**src/rtl/load_store_unit.sv**
```systemverilog
// RV32I load/store unit: one access in flight, registered request bus to the data RAM,
// load extension and a single response carrying an error code.
module load_store_unit #(
  parameter int unsigned MEM_TIMEOUT = 32'd16
) (
  input  logic        clk_i,
  input  logic        rst_i,
  input  logic        req_valid_i,
  output logic        req_ready_o,
  input  logic        req_is_store_i,
  input  logic [2:0]  req_funct3_i,
  input  logic [31:0] req_base_i,
  input  logic [31:0] req_offset_i,
  input  logic [31:0] req_store_data_i,
  input  logic [4:0]  req_rd_i,
  output logic        resp_valid_o,
  input  logic        resp_ready_i,
  output logic [31:0] resp_data_o,
  output logic [4:0]  resp_rd_o,
  output logic [1:0]  resp_err_o,
  output logic [31:0] resp_addr_o,
  output logic [31:0] mem_addr_o,
  output logic        mem_read_valid_o,
  output logic        mem_write_valid_o,
  output logic [31:0] mem_write_data_o,
  output logic [1:0]  mem_width_o,
  input  logic [31:0] mem_read_data_i,
  input  logic        mem_ready_i
);

  typedef enum logic [1:0] {S_IDLE = 2'd0, S_WAIT = 2'd1, S_RESP = 2'd2} state_e;

  state_e      state_q, state_d;
  logic [31:0] cnt_q, cnt_d;
  logic [2:0]  funct3_q, funct3_d;
  logic        req_ready_q, req_ready_d;
  logic        resp_valid_q, resp_valid_d;
  logic [31:0] resp_data_q, resp_data_d;
  logic [4:0]  resp_rd_q, resp_rd_d;
  logic [1:0]  resp_err_q, resp_err_d;
  logic [31:0] resp_addr_q, resp_addr_d;
  logic [31:0] mem_addr_q, mem_addr_d;
  logic        mem_read_valid_q, mem_read_valid_d;
  logic        mem_write_valid_q, mem_write_valid_d;
  logic [31:0] mem_write_data_q, mem_write_data_d;
  logic [1:0]  mem_width_q, mem_width_d;

  logic [31:0] ea_s;
  logic [1:0]  width_s;
  logic        illegal_s, misalign_s, accept_s, timeout_s;

  function automatic logic [31:0] extend_load(input logic [2:0] f3, input logic [31:0] d);
    logic [31:0] r;
    case (f3)
      3'b000:  r = {{24{d[7]}}, d[7:0]};
      3'b001:  r = {{16{d[15]}}, d[15:0]};
      3'b010:  r = d;
      3'b100:  r = {24'd0, d[7:0]};
      3'b101:  r = {16'd0, d[15:0]};
      default: r = 32'd0;
    endcase
    return r;
  endfunction

  assign ea_s       = req_base_i + req_offset_i;
  assign width_s    = req_funct3_i[1:0];
  assign illegal_s  = (width_s == 2'b11) || (req_is_store_i && req_funct3_i[2]);
  assign misalign_s = ((width_s == 2'b01) && ea_s[0]) ||
                      ((width_s == 2'b10) && (ea_s[1:0] != 2'b00));
  assign accept_s   = req_valid_i && req_ready_q;
  // A zero MEM_TIMEOUT disables the timeout entirely.
  assign timeout_s  = (MEM_TIMEOUT != 32'd0) && (cnt_q == MEM_TIMEOUT - 32'd1);

  always_ff @(posedge clk_i or posedge rst_i) begin
    if (rst_i) begin
      state_q           <= S_IDLE;
      cnt_q             <= 32'd0;
      funct3_q          <= 3'd0;
      req_ready_q       <= 1'b1;
      resp_valid_q      <= 1'b0;
      resp_data_q       <= 32'd0;
      resp_rd_q         <= 5'd0;
      resp_err_q        <= 2'd0;
      resp_addr_q       <= 32'd0;
      mem_addr_q        <= 32'd0;
      mem_read_valid_q  <= 1'b0;
      mem_write_valid_q <= 1'b0;
      mem_write_data_q  <= 32'd0;
      mem_width_q       <= 2'd0;
    end else begin
      state_q           <= state_d;
      cnt_q             <= cnt_d;
      funct3_q          <= funct3_d;
      req_ready_q       <= req_ready_d;
      resp_valid_q      <= resp_valid_d;
      resp_data_q       <= resp_data_d;
      resp_rd_q         <= resp_rd_d;
      resp_err_q        <= resp_err_d;
      resp_addr_q       <= resp_addr_d;
      mem_addr_q        <= mem_addr_d;
      mem_read_valid_q  <= mem_read_valid_d;
      mem_write_valid_q <= mem_write_valid_d;
      mem_write_data_q  <= mem_write_data_d;
      mem_width_q       <= mem_width_d;
    end
  end

  always_comb begin
    state_d = state_q;
    case (state_q)
      S_IDLE: begin
        if (accept_s) begin
          if (illegal_s || misalign_s || req_is_store_i) state_d = S_RESP;
          else                                           state_d = S_WAIT;
        end else begin
          state_d = S_IDLE;
        end
      end
      S_WAIT: begin
        if (mem_ready_i || timeout_s) state_d = S_RESP;
        else                          state_d = S_WAIT;
      end
      S_RESP: begin
        if (resp_valid_q && resp_ready_i) state_d = S_IDLE;
        else                              state_d = S_RESP;
      end
      default: state_d = S_IDLE;
    endcase
  end

  // Stores enter RESP with resp_valid low; RESP raises it one edge later.
  always_comb begin
    cnt_d             = cnt_q;
    funct3_d          = funct3_q;
    req_ready_d       = req_ready_q;
    resp_valid_d      = resp_valid_q;
    resp_data_d       = resp_data_q;
    resp_rd_d         = resp_rd_q;
    resp_err_d        = resp_err_q;
    resp_addr_d       = resp_addr_q;
    mem_addr_d        = mem_addr_q;
    mem_read_valid_d  = 1'b0;
    mem_write_valid_d = 1'b0;
    mem_write_data_d  = mem_write_data_q;
    mem_width_d       = mem_width_q;
    case (state_q)
      S_IDLE: begin
        if (accept_s) begin
          req_ready_d = 1'b0;
          resp_addr_d = ea_s;
          resp_rd_d   = req_rd_i;
          resp_data_d = 32'd0;
          funct3_d    = req_funct3_i;
          if (illegal_s) begin
            resp_err_d   = 2'd2;
            resp_valid_d = 1'b1;
          end else if (misalign_s) begin
            resp_err_d   = 2'd1;
            resp_valid_d = 1'b1;
          end else begin
            resp_err_d   = 2'd0;
            resp_valid_d = 1'b0;
            mem_addr_d   = ea_s;
            mem_width_d  = width_s;
            if (req_is_store_i) begin
              mem_write_valid_d = 1'b1;
              mem_write_data_d  = req_store_data_i;
            end else begin
              mem_read_valid_d = 1'b1;
              cnt_d            = 32'd0;
            end
          end
        end else begin
          req_ready_d = 1'b1;
        end
      end
      S_WAIT: begin
        if (mem_ready_i) begin
          resp_valid_d = 1'b1;
          resp_err_d   = 2'd0;
          resp_data_d  = extend_load(funct3_q, mem_read_data_i);
        end else if (timeout_s) begin
          resp_valid_d = 1'b1;
          resp_err_d   = 2'd3;
          resp_data_d  = 32'd0;
        end else begin
          cnt_d = cnt_q + 32'd1;
        end
      end
      S_RESP: begin
        if (resp_valid_q && resp_ready_i) begin
          resp_valid_d = 1'b0;
          req_ready_d  = 1'b1;
        end else begin
          resp_valid_d = 1'b1;
        end
      end
      default: begin
        req_ready_d  = 1'b1;
        resp_valid_d = 1'b0;
      end
    endcase
  end

  assign req_ready_o       = req_ready_q;
  assign resp_valid_o      = resp_valid_q;
  assign resp_data_o       = resp_data_q;
  assign resp_rd_o         = resp_rd_q;
  assign resp_err_o        = resp_err_q;
  assign resp_addr_o       = resp_addr_q;
  assign mem_addr_o        = mem_addr_q;
  assign mem_read_valid_o  = mem_read_valid_q;
  assign mem_write_valid_o = mem_write_valid_q;
  assign mem_write_data_o  = mem_write_data_q;
  assign mem_width_o       = mem_width_q;

endmodule

```
**config.mk**
```make
export PLATFORM = asap7
export DESIGN_NAME = load_store_unit
export DESIGN_NICKNAME = d
export VERILOG_FILES = /design/src/rtl/load_store_unit.sv
export SDC_FILE = /design/constraint.sdc
export NUM_CORES = 1
export LEC_CHECK = 0
export ABC_AREA = 1
export BUFFER_PORTS_ARGS = -buffer_cell BUFx2_ASAP7_75t_R
export CAP_MARGIN = 20
export CORE_MARGIN = 0.75
export CORE_UTILIZATION = 58
export CORNER = BC
export CTS_BUF_LIST = BUFx8_ASAP7_75t_R
export DETAILED_ROUTE_END_ITERATION = 6
export GPL_TIMING_DRIVEN = 1
export PLACE_DENSITY = 0.84
export SLEW_MARGIN = 20
export SYNTH_ARGS = -nofsm -noshare
export SYNTH_HDL_FRONTEND = slang
export SYNTH_SLANG_ARGS = --single-unit
```
**constraint.sdc**
```tcl
# times in ps, capacitances in fF
create_clock -name clk_i -period 640 [get_ports clk_i]
set_input_delay 96 -clock clk_i [delete_from_list [all_inputs] [get_ports clk_i]]
set_output_delay 96 -clock clk_i [all_outputs]
set_load 0.5 [all_outputs]
```
**asap7_excerpts/config.mk**
```make
# Excerpt of asap7/config.mk
# A value set with ?= is a default, which the design's own settings replace.
export DONT_USE_CELLS          = *x1p*_ASAP7* *xp*_ASAP7*
export DONT_USE_CELLS          += SDF* ICG*
export MIN_ROUTING_LAYER       ?= M2
export MIN_CLK_ROUTING_LAYER   ?= M4
export MAX_ROUTING_LAYER       ?= M7
```
**asap7_excerpts/tech.lef**
```lef
# Excerpt of asap7/lef/asap7_tech_1x_201209.lef
LAYER M1
  TYPE ROUTING ;
  DIRECTION VERTICAL ;
  PITCH 0.036 ;
  WIDTH 0.018 ;
END M1
LAYER M2
  TYPE ROUTING ;
  DIRECTION HORIZONTAL ;
  WIDTH 0.018 ;
  PITCH 0.045 0.036 ;
END M2
LAYER M3
  TYPE ROUTING ;
  DIRECTION VERTICAL ;
  PITCH 0.036 ;
  WIDTH 0.018 ;
END M3
LAYER M4
  TYPE ROUTING ;
  DIRECTION HORIZONTAL ;
  PITCH 0.048 ;
  WIDTH 0.024 ;
END M4
LAYER M5
  TYPE ROUTING ;
  DIRECTION VERTICAL ;
  PITCH 0.048 ;
  WIDTH 0.024 ;
END M5
LAYER M6
  TYPE ROUTING ;
  DIRECTION HORIZONTAL ;
  PITCH 0.064 ;
  WIDTH 0.032 ;
END M6
LAYER M7
  TYPE ROUTING ;
  DIRECTION VERTICAL ;
  PITCH 0.064 ;
  WIDTH 0.032 ;
  TYPE ROUTING ;
  DIRECTION VERTICAL ;
END M7
# Excerpt of asap7/lef/asap7sc7p5t_28_R_1x_220121a.lef
SITE asap7sc7p5t
  CLASS CORE ;
  SIZE 0.054 BY 0.270 ;
END asap7sc7p5t
```
**asap7_excerpts/setRC.tcl**
```tcl
# Excerpt of asap7/setRC.tcl
# Resistance in kohm and capacitance in fF, per um of wire. Final timing uses extracted values instead.
set_layer_rc -layer M2 -resistance 4.62311E-02 -capacitance 1.84542E-01
set_layer_rc -layer M3 -resistance 3.63251E-02 -capacitance 1.53955E-01
set_layer_rc -layer M4 -resistance 2.03083E-02 -capacitance 1.89434E-01
set_layer_rc -layer M5 -resistance 1.93005E-02 -capacitance 1.71593E-01
set_layer_rc -layer M6 -resistance 1.18619E-02 -capacitance 1.76146E-01
set_layer_rc -layer M7 -resistance 1.25311E-02 -capacitance 1.47030E-01
set_wire_rc -signal -resistance 3.23151E-02 -capacitance 1.73323E-01
set_wire_rc -clock -resistance 5.13971E-02 -capacitance 1.44549E-01
```
**asap7_excerpts/cells.lib**
```liberty
/* Excerpt of the cell library that the flow read, with its values unchanged. Cells: for some kinds
   of gate, the type with the most instances after synthesis of run 1. Some cells of the worst setup
   path after layout of run 1 are included. Delay tables are given for some arcs of that path, cut
   to the rows and columns near its slews and loads. Further tables are examples, with their first
   few index points only. Units and nominal conditions, the same in each file, are given once.
   Everything else is left out. */
/* asap7/lib/NLDM/asap7sc7p5t_AO_RVT_FF_nldm_211120.lib.gz */
library (asap7sc7p5t_AO_RVT_FF_nldm_211120) {
  delay_model : table_lookup;
  capacitive_load_unit (1,ff);
  leakage_power_unit : "1pW";
  time_unit : "1ps";
  voltage_unit : "1V";
  input_threshold_pct_fall : 50;
  input_threshold_pct_rise : 50;
  nom_temperature : 0;
  nom_voltage : 0.77;
  output_threshold_pct_fall : 50;
  output_threshold_pct_rise : 50;
  slew_lower_threshold_pct_fall : 10;
  slew_lower_threshold_pct_rise : 10;
  slew_upper_threshold_pct_fall : 90;
  slew_upper_threshold_pct_rise : 90;
  operating_conditions (PVT_0P77V_0C) {
    process : 1;
    temperature : 0;
    voltage : 0.77;
  }
  cell (AOI21x1_ASAP7_75t_R) {
    area : 0.11664;
    leakage_power () {
      value : 80.7926;
    }
    pin (Y) {
      direction : output;
      function : "(!A1 * !B) + (!A2 * !B)";
      max_capacitance : 23.04;
    }
    pin (A1) {
      direction : input;
      capacitance : 1.23979;
    }
    pin (A2) {
      direction : input;
      capacitance : 1.08977;
    }
    pin (B) {
      direction : input;
      capacitance : 1.24162;
    }
  }
}
/* asap7/lib/NLDM/asap7sc7p5t_INVBUF_RVT_FF_nldm_220122.lib.gz */
library (asap7sc7p5t_INVBUF_RVT_FF_nldm_211120) {
  lu_table_template (delay_template_7x7_x1) {
    variable_1 : input_net_transition;
    variable_2 : total_output_net_capacitance;
  }
  cell (INVx1_ASAP7_75t_R) {
    area : 0.04374;
    leakage_power () {
      value : 32.6162;
    }
    pin (Y) {
      direction : output;
      function : "!A";
      max_capacitance : 46.08;
    }
    pin (A) {
      direction : input;
      capacitance : 0.683716;
    }
  }
  cell (INVx3_ASAP7_75t_R) {
    area : 0.0729;
    pin (Y) {
      direction : output;
      function : "!A";
      max_capacitance : 92.16;
      timing () {
        related_pin : "A";
        timing_sense : negative_unate;
        timing_type : combinational;
        cell_rise (delay_template_7x7_x1) {
          index_1 ("80, 160, 320");
          index_2 ("23.04, 46.08, 92.16");
          values ( \
            "47.7739, 70.1984, 110.854", \
            "64.3855, 94.2093, 139.247", \
            "87.5443, 127.245, 186.824" \
          );
        }
      }
    }
    pin (A) {
      direction : input;
      capacitance : 1.95945;
    }
  }
}
/* asap7/lib/NLDM/asap7sc7p5t_OA_RVT_FF_nldm_211120.lib.gz */
library (asap7sc7p5t_OA_RVT_FF_nldm_211120) {
  lu_table_template (delay_template_7x7_x1) {
    variable_1 : input_net_transition;
    variable_2 : total_output_net_capacitance;
  }
  cell (OA21x2_ASAP7_75t_R) {
    area : 0.10206;
    pin (Y) {
      direction : output;
      function : "(A1 * B) + (A2 * B)";
      max_capacitance : 92.16;
      timing () {
        related_pin : "A1";
        timing_sense : positive_unate;
        timing_type : combinational;
        cell_rise (delay_template_7x7_x1) {
          index_1 ("80, 160, 320");
          index_2 ("1.44, 2.88");
          values ( \
            "29.7245, 32.3504", \
            "36.7667, 39.6099", \
            "45.6464, 48.9037" \
          );
        }
      }
    }
    pin (A1) {
      direction : input;
      capacitance : 0.618357;
    }
    pin (A2) {
      direction : input;
      capacitance : 0.64849;
    }
    pin (B) {
      direction : input;
      capacitance : 0.636321;
    }
  }
}
/* asap7/lib/NLDM/asap7sc7p5t_SIMPLE_RVT_FF_nldm_211120.lib.gz */
library (asap7sc7p5t_SIMPLE_RVT_FF_nldm_250407) {
  lu_table_template (delay_template_7x7) {
    variable_1 : input_net_transition;
    variable_2 : total_output_net_capacitance;
  }
  power_lut_template (power_template_7x7) {
    variable_1 : input_transition_time;
    variable_2 : total_output_net_capacitance;
  }
  cell (AND2x2_ASAP7_75t_R) {
    area : 0.08748;
    pin (Y) {
      direction : output;
      function : "(A * B)";
      max_capacitance : 92.16;
      timing () {
        related_pin : "A";
        timing_sense : positive_unate;
        timing_type : combinational;
        cell_fall (delay_template_7x7) {
          index_1 ("10, 20, 40, 80");
          index_2 ("1.44, 2.88");
          values ( \
            "16.4898, 18.7461", \
            "19.8157, 22.0731", \
            "25.0816, 27.4386", \
            "32.54, 35.0937" \
          );
        }
      }
    }
    pin (A) {
      direction : input;
      capacitance : 0.565527;
    }
    pin (B) {
      direction : input;
      capacitance : 0.577011;
    }
  }
  cell (NAND2x1_ASAP7_75t_R) {
    area : 0.08748;
    cell_leakage_power : 73.0228;
    leakage_power () {
      value : 73.0228;
    }
    pin (Y) {
      direction : output;
      function : "(!A) + (!B)";
      max_capacitance : 46.08;
    }
    pin (A) {
      direction : input;
      capacitance : 1.07898;
    }
    pin (B) {
      direction : input;
      capacitance : 1.08055;
    }
  }
  cell (NAND2x2_ASAP7_75t_R) {
    area : 0.1458;
    pin (Y) {
      direction : output;
      function : "(!A) + (!B)";
      max_capacitance : 92.16;
      timing () {
        related_pin : "A";
        timing_sense : negative_unate;
        timing_type : combinational;
        cell_fall (delay_template_7x7) {
          index_1 ("20, 40, 80");
          index_2 ("11.52, 23.04, 46.08");
          values ( \
            "19.0294, 30.757, 54.0853", \
            "22.4071, 34.7201, 58.1157", \
            "27.1977, 41.3642, 66.0782" \
          );
        }
      }
    }
    pin (A) {
      direction : input;
      capacitance : 2.09909;
    }
    pin (B) {
      direction : input;
      capacitance : 2.22176;
    }
  }
  cell (NOR2x1_ASAP7_75t_R) {
    area : 0.08748;
    cell_leakage_power : 45.8729;
    leakage_power () {
      value : 45.8729;
    }
    pin (Y) {
      direction : output;
      function : "(!A * !B)";
      max_capacitance : 46.08;
      internal_power () {
        related_pin : "B";
        rise_power (power_template_7x7) {
          index_1 ("5, 10");
          index_2 ("0.72, 1.44, 2.88");
          values ( \
            "0.582777, 0.596245, 0.607077", \
            "0.567803, 0.578972, 0.593691" \
          );
        }
      }
    }
    pin (A) {
      direction : input;
      capacitance : 1.08944;
    }
    pin (B) {
      direction : input;
      capacitance : 1.10419;
    }
  }
  cell (NOR2x2_ASAP7_75t_R) {
    area : 0.1458;
    pin (Y) {
      direction : output;
      function : "(!A * !B)";
      max_capacitance : 92.16;
      timing () {
        related_pin : "A";
        timing_sense : negative_unate;
        timing_type : combinational;
        cell_fall (delay_template_7x7) {
          index_1 ("80, 160");
          index_2 ("2.88, 5.76, 11.52");
          values ( \
            "21.8517, 28.4557, 39.1611", \
            "28.6913, 37.2894, 51.4539" \
          );
        }
      }
    }
    pin (A) {
      direction : input;
      capacitance : 2.10831;
    }
    pin (B) {
      direction : input;
      capacitance : 2.22658;
    }
  }
}
/* asap7/lib/NLDM/asap7sc7p5t_SEQ_RVT_FF_nldm_220123.lib */
library (asap7sc7p5t_SEQ_RVT_FF_nldm_220123) {
  lu_table_template (delay_template_7x7) {
    variable_1 : input_net_transition;
    variable_2 : total_output_net_capacitance;
  }
  power_lut_template (passive_power_template_7x1) {
    variable_1 : input_transition_time;
  }
  cell (DFFASRHQNx1_ASAP7_75t_R) {
    area : 0.37908;
    leakage_power () {
      value : 190.671;
    }
    pin (QN) {
      direction : output;
      function : "IQN";
      max_capacitance : 46.08;
      timing () {
        related_pin : "CLK";
        timing_sense : non_unate;
        timing_type : rising_edge;
        cell_fall (delay_template_7x7) {
          index_1 ("10, 20, 40");
          index_2 ("2.88, 5.76, 11.52");
          values ( \
            "48.2945, 57.9249, 73.4601", \
            "51.0991, 60.73, 76.2625", \
            "55.2367, 64.8754, 80.4174" \
          );
        }
      }
    }
    pin (CLK) {
      direction : input;
      capacitance : 0.503152;
      internal_power () {
        when : "(!D * !RESETN * !SETN * !QN)";
        rise_power (passive_power_template_7x1) {
          index_1 ("5, 10, 20");
          values ( \
            "0.3345, 0.32966, 0.324972" \
          );
        }
      }
    }
    pin (D) {
      direction : input;
      capacitance : 0.623429;
    }
    pin (RESETN) {
      direction : input;
      capacitance : 0.802909;
    }
    pin (SETN) {
      direction : input;
      capacitance : 1.16446;
    }
    ff (IQN,IQNN) {
      clear : "!SETN";
      clocked_on : "CLK";
      next_state : "!D";
      preset : "!RESETN";
    }
  }
}
```
# After elaboration in Yosys (flattened, before gate mapping)

Cells that the tools add are included.

Add/subtract/negate cells: 2
Equal/unequal tests: 18
Muxes and demuxes: 43
Bitwise operators: 3
Reductions and logical operators: 21

Operators by type and width:

| operator                                        | count |
|---|---|
| 2-to-1 mux 32 bit                               | 9 |
| one-hot mux 32 bit (5 select lines)             | 1 |
| one-hot mux 32 bit (2 select lines)             | 2 |
| adder 32 x 1 -> 32 bit (second input constant)  | 1 |
| adder 32 bit                                    | 1 |
| == test 32 x 4 -> 1 bit (second input constant) | 1 |
| 2-to-1 mux 1 bit                                | 19 |
| 2-to-1 mux 2 bit                                | 8 |
| inequality test 2 bit (second input constant)   | 7 |
| AND reduction 7 bit                             | 1 |
| == test 2 bit (second input constant)           | 3 |
| == test 3 bit (second input constant)           | 2 |
| one-hot mux 1 bit (3 select lines)              | 2 |
| one-hot mux 2 bit (3 select lines)              | 1 |
| AND reduction 2 bit                             | 3 |
| logical AND 1 bit                               | 5 |
| logical OR 1 bit                                | 5 |
| AND reduction 5 bit                             | 1 |
| == test 2 x 1 -> 1 bit (second input constant)  | 2 |
| one-hot mux 2 bit (2 select lines)              | 1 |
| AND reduction 4 bit                             | 1 |
| nonzero test 2 bit                              | 2 |
| == test 3 x 1 -> 1 bit (second input constant)  | 1 |
| == test 3 x 2 -> 1 bit (second input constant)  | 1 |
| 5 further kinds                                 | 7 |

Bits in registers: 178
Output and inout port bits: 141
Logic and storage cells: 101

# Longest topological paths before layout

Gate-level depths: netlist of run 1.

Word-level depth: 9
Mapped depth: 14
Mapped depth without buffers: 13

# Worst setup path after synthesis of run 1

OpenSTA, ideal clock, no wires.

Path kind: input to register
Start point: input port req_base_i[0]
End point: register mem_write_data_q[10] (netlist: mem_write_data_o[10])
Data arrival time: 314.3 ps
Data required time: 625.2 ps
Setup slack: 310.9 ps
Stages on the path: 13
Cell sequence: NAND2x1 INVx1 FAx1 INVx1 NAND2x1 AO22x2 NAND2x2 NOR2x2 AND2x2 BUFx3 BUFx4f NOR2x1 AO21x1

Longest elaborated chain between the ends: 6
Elaborated cells on any way between the ends: 7
Classes of those cells: add/sub: 1; bitwise: 1; reduce/logical: 5

RTL lines:

| item                                   | line | text |
|---|---|---|
| start: declaration                     | 12   | `input logic [31:0] req_base_i,` |
| adder 32 bit *                         | 65   | `assign ea_s = req_base_i + req_offset_i;` |
| nonzero test 2 bit                     | 69   | `((width_s == 2'b10) && (ea_s[1:0] != 2'b00));` |
| logical AND 1 bit                      | 69   |  |
| logical OR 1 bit *                     | 68   | `assign misalign_s = ((width_s == 2'b01) && ea_s[0]) \|\|` |
| inverter 1 bit (no source line) *      | --   |  |
| AND reduction 5 bit (no source line) * | --   |  |
| end signal: assignment                 | 103  | `mem_write_data_q <= mem_write_data_d;` |
| end: declaration                       | 45   | `logic [31:0] mem_write_data_q, mem_write_data_d;` |

Every way passes the cells marked *; elsewhere a longest branch is shown, timed or not.
A chain may end at the register's enable or synchronous reset.

# Worst setup path after layout of run 1

Start point: register state_q[1]
End point: register cnt_q[0]

Longest elaborated chain between the ends: 3
Elaborated cells on any way between the ends: 11
Classes of those cells: eq/ne: 7; mux: 1; reduce/logical: 3

RTL lines:

| item                                                                         | line | text |
|---|---|---|
| start: declaration                                                           | 33   | `state_e state_q, state_d;` |
| start signal: assignment                                                     | 91   | `state_q <= state_d;` |
| == test 2 x 1 -> 1 bit or logical NOT 2 bit (tied branches)                  | 146  | `case (state_q)` |
| inequality test 2 bit (no source line) or nonzero test 2 bit (tied branches) | --   |  |
| AND reduction 7 bit (no source line)                                         | --   |  |
| end signal: assignment                                                       | 92   | `cnt_q <= cnt_d;` |
| end: declaration                                                             | 34   | `logic [31:0] cnt_q, cnt_d;` |

Several ways; a longest one is shown, not always the timed one.

# Cells and area after synthesis of run 1, for the excerpt's cell types

Instances and area:

| cell             | count | area of all instances (um^2) |
|---|---|---|
| INVx1            | 281   | 12.291 |
| NOR2x1           | 248   | 21.695 |
| DFFASRHQNx1      | 178   | 67.476 |
| NAND2x1          | 144   | 12.597 |
| AOI21x1          | 117   | 13.647 |
| OA21x2           | 36    | 3.674 |
| AND2x2           | 17    | 1.487 |
| NAND2x2          | 3     | 0.437 |
| INVx3            | 3     | 0.219 |
| NOR2x2           | 2     | 0.292 |
| other types (27) | 414   | 48.245 |
| all cells        | 1,443 | 182.060 |

# Slew, load and delay along the final worst setup path of run 1

Extracted parasitics: loads include the wires, and delays are computed at the effective capacitance, not at the whole load.

Path kind: register to register
Clock arrival at the launching flip-flop: 50.6 ps

Arcs:

| cell        | pins      | edge in and out | input wire delay (ps) | input slew (ps) | load (fF) | arc delay (ps) | arrival at the output (ps) |
|---|---|---|---|---|---|---|---|
| DFFASRHQNx1 | CLK -> QN | rise -> fall    | 0.0                   | 15.2            | 4.79      | 55.7           | 106.3 |
| AND2x2      | A -> Y    | fall -> fall    | 0.4                   | 38.6            | 2.11      | 25.7           | 132.3 |
| AND3x4      | A -> Y    | fall -> fall    | 0.3                   | 10.0            | 70.43     | 31.2           | 163.9 |
| INVx3       | A -> Y    | fall -> rise    | 52.8                  | 185.0           | 29.79     | 73.3           | 289.9 |
| NOR2x2      | A -> Y    | rise -> fall    | 0.7                   | 109.0           | 4.12      | 27.3           | 317.9 |
| NAND2x2     | B -> Y    | fall -> rise    | 0.6                   | 32.9            | 3.63      | 16.9           | 335.4 |
| NAND2x2     | A -> Y    | rise -> fall    | 0.4                   | 20.1            | 37.76     | 38.0           | 373.9 |
| INVx3       | A -> Y    | fall -> rise    | 15.6                  | 110.5           | 32.17     | 60.9           | 450.4 |
| OA21x2      | A1 -> Y   | rise -> rise    | 4.1                   | 94.5            | 0.66      | 29.5           | 484.0 |

Data arrival time: 484.1 ps
Data required time: 675.9 ps
Setup slack: 191.8 ps

==> results of run 1 <==
[metal layers]
metal  share of wire [%]  vias up  track usage (%)
M1                     -     5224                -
M4                    13      150             3.69
M5                   3.2        0             2.95
M3                    51      896             27.7
M6                     0        0                0
M2                    33     7313             29.3
M7                     0        -                0
[logic make-up (layout without fill, tap and decap cells)]
logic type | count (synthesis) | count (layout) | synth area share (%)
AOI/OAI and AO/OA | 376 | 376 | 22.7
and+or+nand+nor | 483 | 483 | 24.4
xor gates and xnor gates | 78 | 78 | 6.88
buffers and inverters | 326 | 608 | 8.85
DFF | 178 | 178 | 37.1
other | 1 | 178 | 0.0240
adders and majority gates | 1 | 1 | 0.112
[synthesized netlist by cell type (all sizes together)]
cell	n	area share [%]
AO21	104	5.0
OA211	2	0.13
AND5	2	0.13
DFFASRHQN	178	37
BUF	39	1.9
FA	1	0.11
NOR3	5	0.44
AND4	11	0.62
AO221	1	0.080
AOI21	117	7.5
INV	287	7.0
AND3	27	1.4
OA21	36	2.0
OAI22	33	2.6
AO22	2	0.15
OR4	6	0.34
NAND2	147	7.2
OR2	4	0.19
XOR2	50	4.4
AND2	17	0.82
XNOR2	28	2.5
OAI21	81	5.2
NOR2	250	12
TIEHI	1	0.024
NAND3	14	1.2
[metrics by stage]
stage / hold WS (ps) / power, W / setup WS, ps / area [um2] / cells
6_report: 37.4 / 0.00197 / 192 / 219 / 2032
4_1_cts: 37.6 / 0.00197 / 239 / 219 / 2032
3_5_place_dp: 37.5 / 0.00164 / 206 / 212 / 2000
3_3_place_gp: 37.1 / 0.00163 / 210 / 211 / 1996
2_1_floorplan: 36.2 / 0.00139 / 82.6 / 190 / 1620
5_1_grt: 38.3 / 0.00204 / 190 / 219 / 2032
[registers in the layout (all words and copies together), names as in the netlist, 2 cells and up]
name and flops:
mem_addr_o 32, resp_data_o 32, cnt_q 32, state_q 2, funct3_q 3, mem_write_data_o 32, resp_addr_o 32, resp_rd_o 5
resp_err_o 2, mem_width_o 2
[area by class of cell]
cell class,instances,area (um2),share of cell area (%)
Clock buffer,17,2.97,1.36
Clock inverter,15,3.94,1.80
Inverter,287,12.7,5.81
Tie cell,178,7.79,3.56
Multi-Input combinational cell,938,98.4,44.9
Sequential cell,178,67.5,30.8
Tap cell,130,3.79,1.73
Timing Repair Buffer,289,21.9,9.99
[worst register-to-register path, stage by stage, from the launching register on]
cell         delay, ps
DFFASRHQNx1         56
AND2x2              26
AND3x4              32
INVx3              126
NOR2x2              28
NAND2x2             18
NAND2x2             38
INVx3               77
OA21x2              34
[final timing paths]
path / from / end / slack, ps / depth (start not counted)
worst max-delay path: state_q[1] / cnt_q[0] / 192 / 8
worst min-delay path: resp_data_o[30] / resp_data_o[30] / 37 / 1
worst max register to register: state_q[1] / cnt_q[0] / 192 / 8
worst min register to register: resp_data_o[30] / resp_data_o[30] / 37 / 1
max in group asynchronous: rst_i / mem_write_data_o[3] / 484 / 4
min in group asynchronous: rst_i / mem_write_data_o[20] / 42 / 2
[power by group]
group,switching (W),internal (W),leakage (nW)
Combinational,0.000478,0.000443,82.7
Sequential,0.000115,0.000600,19.9
Clock,0.000188,0.000144,4.13
Total,0.000781,0.00119,107
==> flow_summary.toml, run 1 <==
[global_route]
grt_use_total_pct = 13.1
grt_pass1_vias = 12600
grt_overflow = 0
grt_start_max_net_pins = 66
grt_pass1_wl_mm = 6.21

[timing]
finalCritPeriodShare_pct = 70.0
period_needed_ps = 448
tightest_slew_ps = 219
hold_violations = 0
slew_violations = 0
finClkSkew_ps = 4.24
max_freq_mhz = 2230
rsz0062_at_grt = "false"
finalSetupViolations = 0
fin_setup_tns_ps = 0
slew_headroom_pct = 31.5

[yosys]
seq_area_frac_synth_pct = 37.1
ys_types = 37
syn_inst = 1443
avgSynthCellArea_um2 = 0.126
synth_warnings = 1
mappedNetlistArea_um2 = 182
ys_ff_latch = 178

[setup_path]
cp.required_ps = 676
critPathLaunchType = "register"
worstSetupPathType = "reg -> reg"
slowest_stage = "INVx3"
worstPathCellList = "AND2x2 > AND3x4 > INVx3 > NOR2x2 > NAND2x2 > NAND2x2 > INVx3 > OA21x2"
critical-path-top-delay-family = "simple AND/OR/NAND/NOR gates"
worst-path-buf-inv = 2
path_max_fanout = 57
cp-end-kind = "register"
cp.arrival_ps = 484
slowest_delay_ps = 73

[final_layout]
mostFrequentLayoutCell = "BUFx2"
n_antenna_cell = 0
final_cell_mix = "282 x BUFx2, 281 x INVx1, 248 x NOR2x1"
utilization_pct = 70.7
fillers = 1619
nNetsFinal = 2032
drive_gt1_share_pct = 24.8
syn_to_final_growth_pct = 20.3

[clock_tree]
hold_buffers = 0
clock-sinks = 178
path_clk_slew_ps = 15
cts_made_buffers = 17
cts-resized-gates = 0
root_buffer = "BUFx8"
htreeDepth = 4
cts_setup_buffers = 0
clock_path_buffers = 2
insertion_delay_ps = 51
cts_tree = "done"

[placement]
io_buffers = 282
dp_hpwl_mm = 3.21
gp_congestion = 0.620

[die]
die_area_um2 = 369
boundaryPins = 283
start_util_pct = 58.7
die_w_um = 19.2
die_y_um = 19.2
num_rows = 65
coreArea_um2 = 310

[drt]
post_drt_wl_per_cell_um = 1.93
drt_iter0_markers = 282
vias = 13600
post-route-drc-count = 0
wl_m2_mm = 1.30
route.m3.wl_mm = 1.99
wl_mm = 3.92
dr.pass1.iters = 4
via_per_inst = 6.68
ant_nets = 0
wl_m4_um = 503

[outcome]
outcome = "complete, no violations"

[power]
p_leak_nw = 107
irDropWorstVdd_mv = 3.03
cellPowerDensity_nw_per_um2 = 8990

[min_path]
hp-class = "reg -> reg"

[flow_run]
cap_violations = 0
Note: power is estimated with default switching activity, not from simulation.
==> run 2, diff against run 1 <==
==> constraint.sdc (replaced) <==
# times in ps, capacitances in fF
create_clock -name clk_i -period 429 [get_ports clk_i]
set_input_delay 64.35 -clock clk_i [delete_from_list [all_inputs] [get_ports clk_i]]
set_output_delay 64.35 -clock clk_i [all_outputs]
set_load 0.5 [all_outputs]
==> run 2 against run 1 <==
Maximum frequency is 35% higher. Power increased by 48%. Register-to-register slack worse by 95 ps. Clock skew up 0.12 ps. Global-route usage is 0.067 points lower. Utilization down 0.55 points.
==> flow_summary.toml, run 2 (same netlist as run 1, synthesis figures left out) <==
[die]
die_area_um2 = 369
boundaryPins = 283
num_rows = 65
die_w_um = 19.2
start_util_pct = 58.7
coreArea_um2 = 310
die_y_um = 19.2

[final_layout]
fillers = 1703
mostFrequentLayoutCell = "BUFx2"
drive_gt1_share_pct = 24.9
utilization_pct = 70.1
n_antenna_cell = 0
fin_cells = 2035
nNetsFinal = 2036
syn_to_final_growth_pct = 19.3
final_cell_mix = "282 x BUFx2, 280 x INVx1, 248 x NOR2x1"

[drt]
ant_nets = 0
vias = 13600
post-route-drc-count = 0
drt_iter0_markers = 271
via_per_inst = 6.67
post_drt_wl_per_cell_um = 1.91
dr.pass1.iters = 4
wl_mm = 3.88

[power]
p_sw_w = 0.00113
p_int_w = 0.00177
switching_share_pct = 38.9
irDropWorstVdd_mv = 4.64
pwr-share-comb_pct = 47.0
finalPower_w = 0.00290
cellPowerDensity_nw_per_um2 = 13400
p_clk_share_pct = 16.2
pwr-share-seq_pct = 36.8
p_leak_nw = 107

[clock_tree]
clock-sinks = 178
insertion_delay_ps = 50
htreeDepth = 4
path_clk_slew_ps = 17
cts_tree = "done"
cts_setup_buffers = 0
cts_made_buffers = 17
cts-resized-gates = 0
hold_buffers = 0
clock_path_buffers = 2
root_buffer = "BUFx8"

[setup_path]
cp.required_ps = 464
worstSetupPathType = "reg -> reg"
critPathLaunchType = "register"
cp.arrival_ps = 367
path_max_fanout = 28
cp-end-kind = "register"

[timing]
whs_ps = 25.3
finalCritPeriodShare_pct = 77.4
max_freq_mhz = 3010
slew_violations = 0
slew_headroom_pct = 26.2
finalSetupViolations = 0
fin_setup_tns_ps = 0
finClkSkew_ps = 4.36
period_needed_ps = 332
rsz0062_at_grt = "false"
hold_violations = 0
tightest_slew_ps = 236

[placement]
dp_cells = 2004
io_buffers = 282
gp_congestion = 0.606
dp_hpwl_mm = 3.16

[outcome]
outcome = "complete, no violations"

[flow_run]
cap_violations = 0

[global_route]
grt_pass1_vias = 12800
grt_overflow = 0
grt_pass1_wl_mm = 6.20
grt_start_max_net_pins = 108
grt_use_total_pct = 13.0

[min_path]
hp-class = "in -> reg"
-- run 2: cell types whose count changed in the layout (fill, tap and decap cells not counted), sizes merged --
| cell | before | now |
|---|---|---|
| INV | 291 | 296 |
| BUF | 306 | 312 |
| CKINVDC | 11 | 3 |
-- run 2: layer usage --
metal,global-route usage [%],part of all wire [%],wire (um),up-vias
M1,-,-,-,5231
M2,28.7,33,1300,7326
M3,27.0,50,1940,839
M4,4.16,13,489,168
M5,3.59,4.0,156,2
M6,0,0,0,0
M7,0,0,0,-
-- run 2: power groups by stage --
stage	combinational, W	sequential, W	clock (W)
2_1_floorplan	0.00102	0.00106	0
3_3_place_gp	0.00134	0.00108	0
3_5_place_dp	0.00136	0.00108	0
4_1_cts	0.00137	0.00107	0.000475
5_1_grt	0.00143	0.00108	0.000493
6_report	0.00137	0.00107	0.000471
-- run 2: final cells by class --
| type | count | area (um2) | area share [%] |
|---|---|---|---|
| sequential | 178 | 67.5 | 31.1 |
| timing repair buffer | 293 | 21.9 | 10.1 |
| clock buffer | 19 | 3.32 | 1.53 |
| tap | 130 | 3.79 | 1.74 |
| clock inverter | 12 | 1.82 | 0.839 |
| tie | 178 | 7.79 | 3.58 |
| multi-input combinational | 938 | 98.4 | 45.3 |
| inverter | 287 | 12.7 | 5.86 |
-- run 2: worst max-delay path, cell delays in order (launching register included) --
cell and delay, ps:
DFFASRHQNx1 56, AND2x2 25, AND3x4 27, INVx3 42, NOR2x2 27, NAND2x2 17, NAND2x2 27, INVx3 48
OA21x2 28
-- run 2: stage by stage --
step	instance area, um2	setup slack (ps)
after floorplan	190	131
after global placement	212	68.2
after detailed placement	212	64.6
after CTS	217	104
after global routing	217	89.7
final	217	97.1
-- run 2: worst paths after layout --
check	startpoint	end	slack [ps]	cells after the start
worst max-delay path	state_q[1]	cnt_q[0]	97	8
worst min-delay path	req_store_data_i[11]	mem_write_data_o[11]	25	2
worst max register to register	state_q[1]	cnt_q[0]	97	8
worst min register to register	resp_data_o[1]	resp_data_o[1]	37	1
max in group asynchronous	rst_i	resp_addr_o[12]	264	3
min in group asynchronous	rst_i	mem_write_data_o[25]	38	2
==> run 3, diff against run 2 <==
==> constraint.sdc (replaced) <==
# times in ps, capacitances in fF
create_clock -name clk_i -period 328 [get_ports clk_i]
set_input_delay 49.2 -clock clk_i [delete_from_list [all_inputs] [get_ports clk_i]]
set_output_delay 49.2 -clock clk_i [all_outputs]
set_load 0.5 [all_outputs]
==> run 3 against run 2 <==
Maximum frequency is 21% higher. Flip-flop and latch count unchanged. Hold slack worse by 16 ps. Count of clock-buffer cells in the layout shrank 1. Combinational power up 31%. Largest cell class unchanged. Critical path depth grew 1. Sequential power rose by 31%.
==> flow_summary.toml, run 3 (same netlist as run 1, synthesis figures left out) <==
[die]
die_y_um = 19.2
start_util_pct = 58.7
die_area_um2 = 369
boundaryPins = 283
die_w_um = 19.2
coreArea_um2 = 310
num_rows = 65

[timing]
tightest_slew_ps = 164
slew_violations = 0
finalCritPeriodShare_pct = 83.5
fin_setup_tns_ps = 0
whs_ps = 9.48
finalSetupViolations = 0
slew_headroom_pct = 48.7
rsz0062_at_grt = "false"
layout_setup_ws_ps = 54.3
max_freq_mhz = 3650
hold_violations = 0
period_needed_ps = 274
finClkSkew_ps = 7.69

[clock_tree]
path_clk_slew_ps = 16
clock_path_buffers = 2
cts_setup_buffers = 0
cts_made_buffers = 17
insertion_delay_ps = 52
root_buffer = "BUFx8"
htreeDepth = 4
hold_buffers = 0
clock-sinks = 178
cts_tree = "done"
cts-resized-gates = 0

[global_route]
grt_pass1_wl_mm = 6.19
grt_start_max_net_pins = 73
grt_pass1_vias = 12700
grt_use_total_pct = 13.0
grt_overflow = 0

[setup_path]
rr_startpoint = "cnt_q[0]"
path_max_fanout = 32
critPathLaunchType = "register"
cp.required_ps = 359
cp-end-kind = "register"
worstSetupPathType = "reg -> reg"
crit_start = "cnt_q[0]"
worst-r2r-setup-slack_ps = 54
ff2ff_path_depth = 9
cp.arrival_ps = 305

[placement]
gp_congestion = 0.604
io_buffers = 282
dp_hpwl_mm = 3.20
pre_cts_ws_ps = 12.3

[drt]
route.m3.wl_mm = 1.99
post-route-drc-count = 0
wl_mm = 3.90
dr.pass1.iters = 4
wl_m4_um = 485
vias = 13600
wl_m2_mm = 1.29
post_drt_wl_per_cell_um = 1.91
drt_iter0_markers = 368
via_per_inst = 6.66
ant_nets = 0

[power]
irDropWorstVdd_mv = 5.65
p_sw_w = 0.00148
cellPowerDensity_nw_per_um2 = 17400
p_clk_share_pct = 15.9
pwr-share-seq_pct = 36.8
pwr-share-comb_pct = 47.2
switching_share_pct = 39.0
p_leak_nw = 107
p_int_w = 0.00231

[final_layout]
final_cell_mix = "282 x BUFx2, 280 x INVx1, 248 x NOR2x1"
utilization_pct = 70.3
n_antenna_cell = 0
mostFrequentLayoutCell = "BUFx2"
multi_input_area_um2 = 98.4
syn_to_final_growth_pct = 19.6
nNetsFinal = 2040
seqCellArea_um2 = 67.5
drive_gt1_share_pct = 25.1
fillers = 1690

[min_path]
hp-class = "in -> reg"
hold_start = "req_store_data_i[20]"
holdPathStages = 2

[outcome]
outcome = "complete, no violations"

[flow_run]
cap_violations = 0
run 3: worst paths after layout:
| path | to |
|---|---|
| max | resp_data_o[1] |
| min | mem_write_data_o[20] |
| max reg2reg | resp_data_o[1] |
| min reg2reg | resp_data_o[8] |
| max in group asynchronous | resp_data_o[1] |
| min in group asynchronous | mem_write_data_o[20] |
run 3: layout make-up:
type	count	area share (%)
Clock inverter	12	0.937
Multi-Input combinational cell	938	45.2
Inverter	287	5.84
Tie cell	178	3.57
Tap cell	130	1.74
Sequential cell	178	31.0
Timing Repair Buffer	297	10.3
Clock buffer	18	1.45
run 3: metrics by stage:
step | instance area, um2 | power (W) | instances
floorplan | 190 | 0.00272 | 1620
global placement | 213 | 0.00317 | 2008
detailed placement | 213 | 0.00320 | 2008
CTS | 218 | 0.00380 | 2038
global route | 218 | 0.00393 | 2038
finish | 218 | 0.00379 | 2038
run 3: layer usage:
layer  up-vias  track usage (%)  part of all wire, %
M4         156             3.62                   12
M5           2             3.23                  3.5
M2        7276             29.0                   33
M7           -                0                    0
M1        5238                -                    -
M3         909             27.6                   51
M6           0                0                    0
run 3: worst max-delay path: stages, from the launching register on:
cell,delay (ps)
DFFASRHQNx1,59
NOR2x2,22
AND2x2,23
AND2x2,17
NAND3x1,14
OAI21x1,12
AOI21x1,22
INVx2,7
BUFx3,38
OAI22x1,20
run 3: power groups by stage:
| stage | clock network [W] | logic [W] | registers (W) |
|---|---|---|---|
| finish | 0.000604 | 0.00179 | 0.00140 |
| global route | 0.000631 | 0.00188 | 0.00141 |
| CTS | 0.000607 | 0.00180 | 0.00140 |
| detailed placement | 0 | 0.00179 | 0.00141 |
| global placement | 0 | 0.00176 | 0.00141 |
| floorplan | 0 | 0.00133 | 0.00138 |
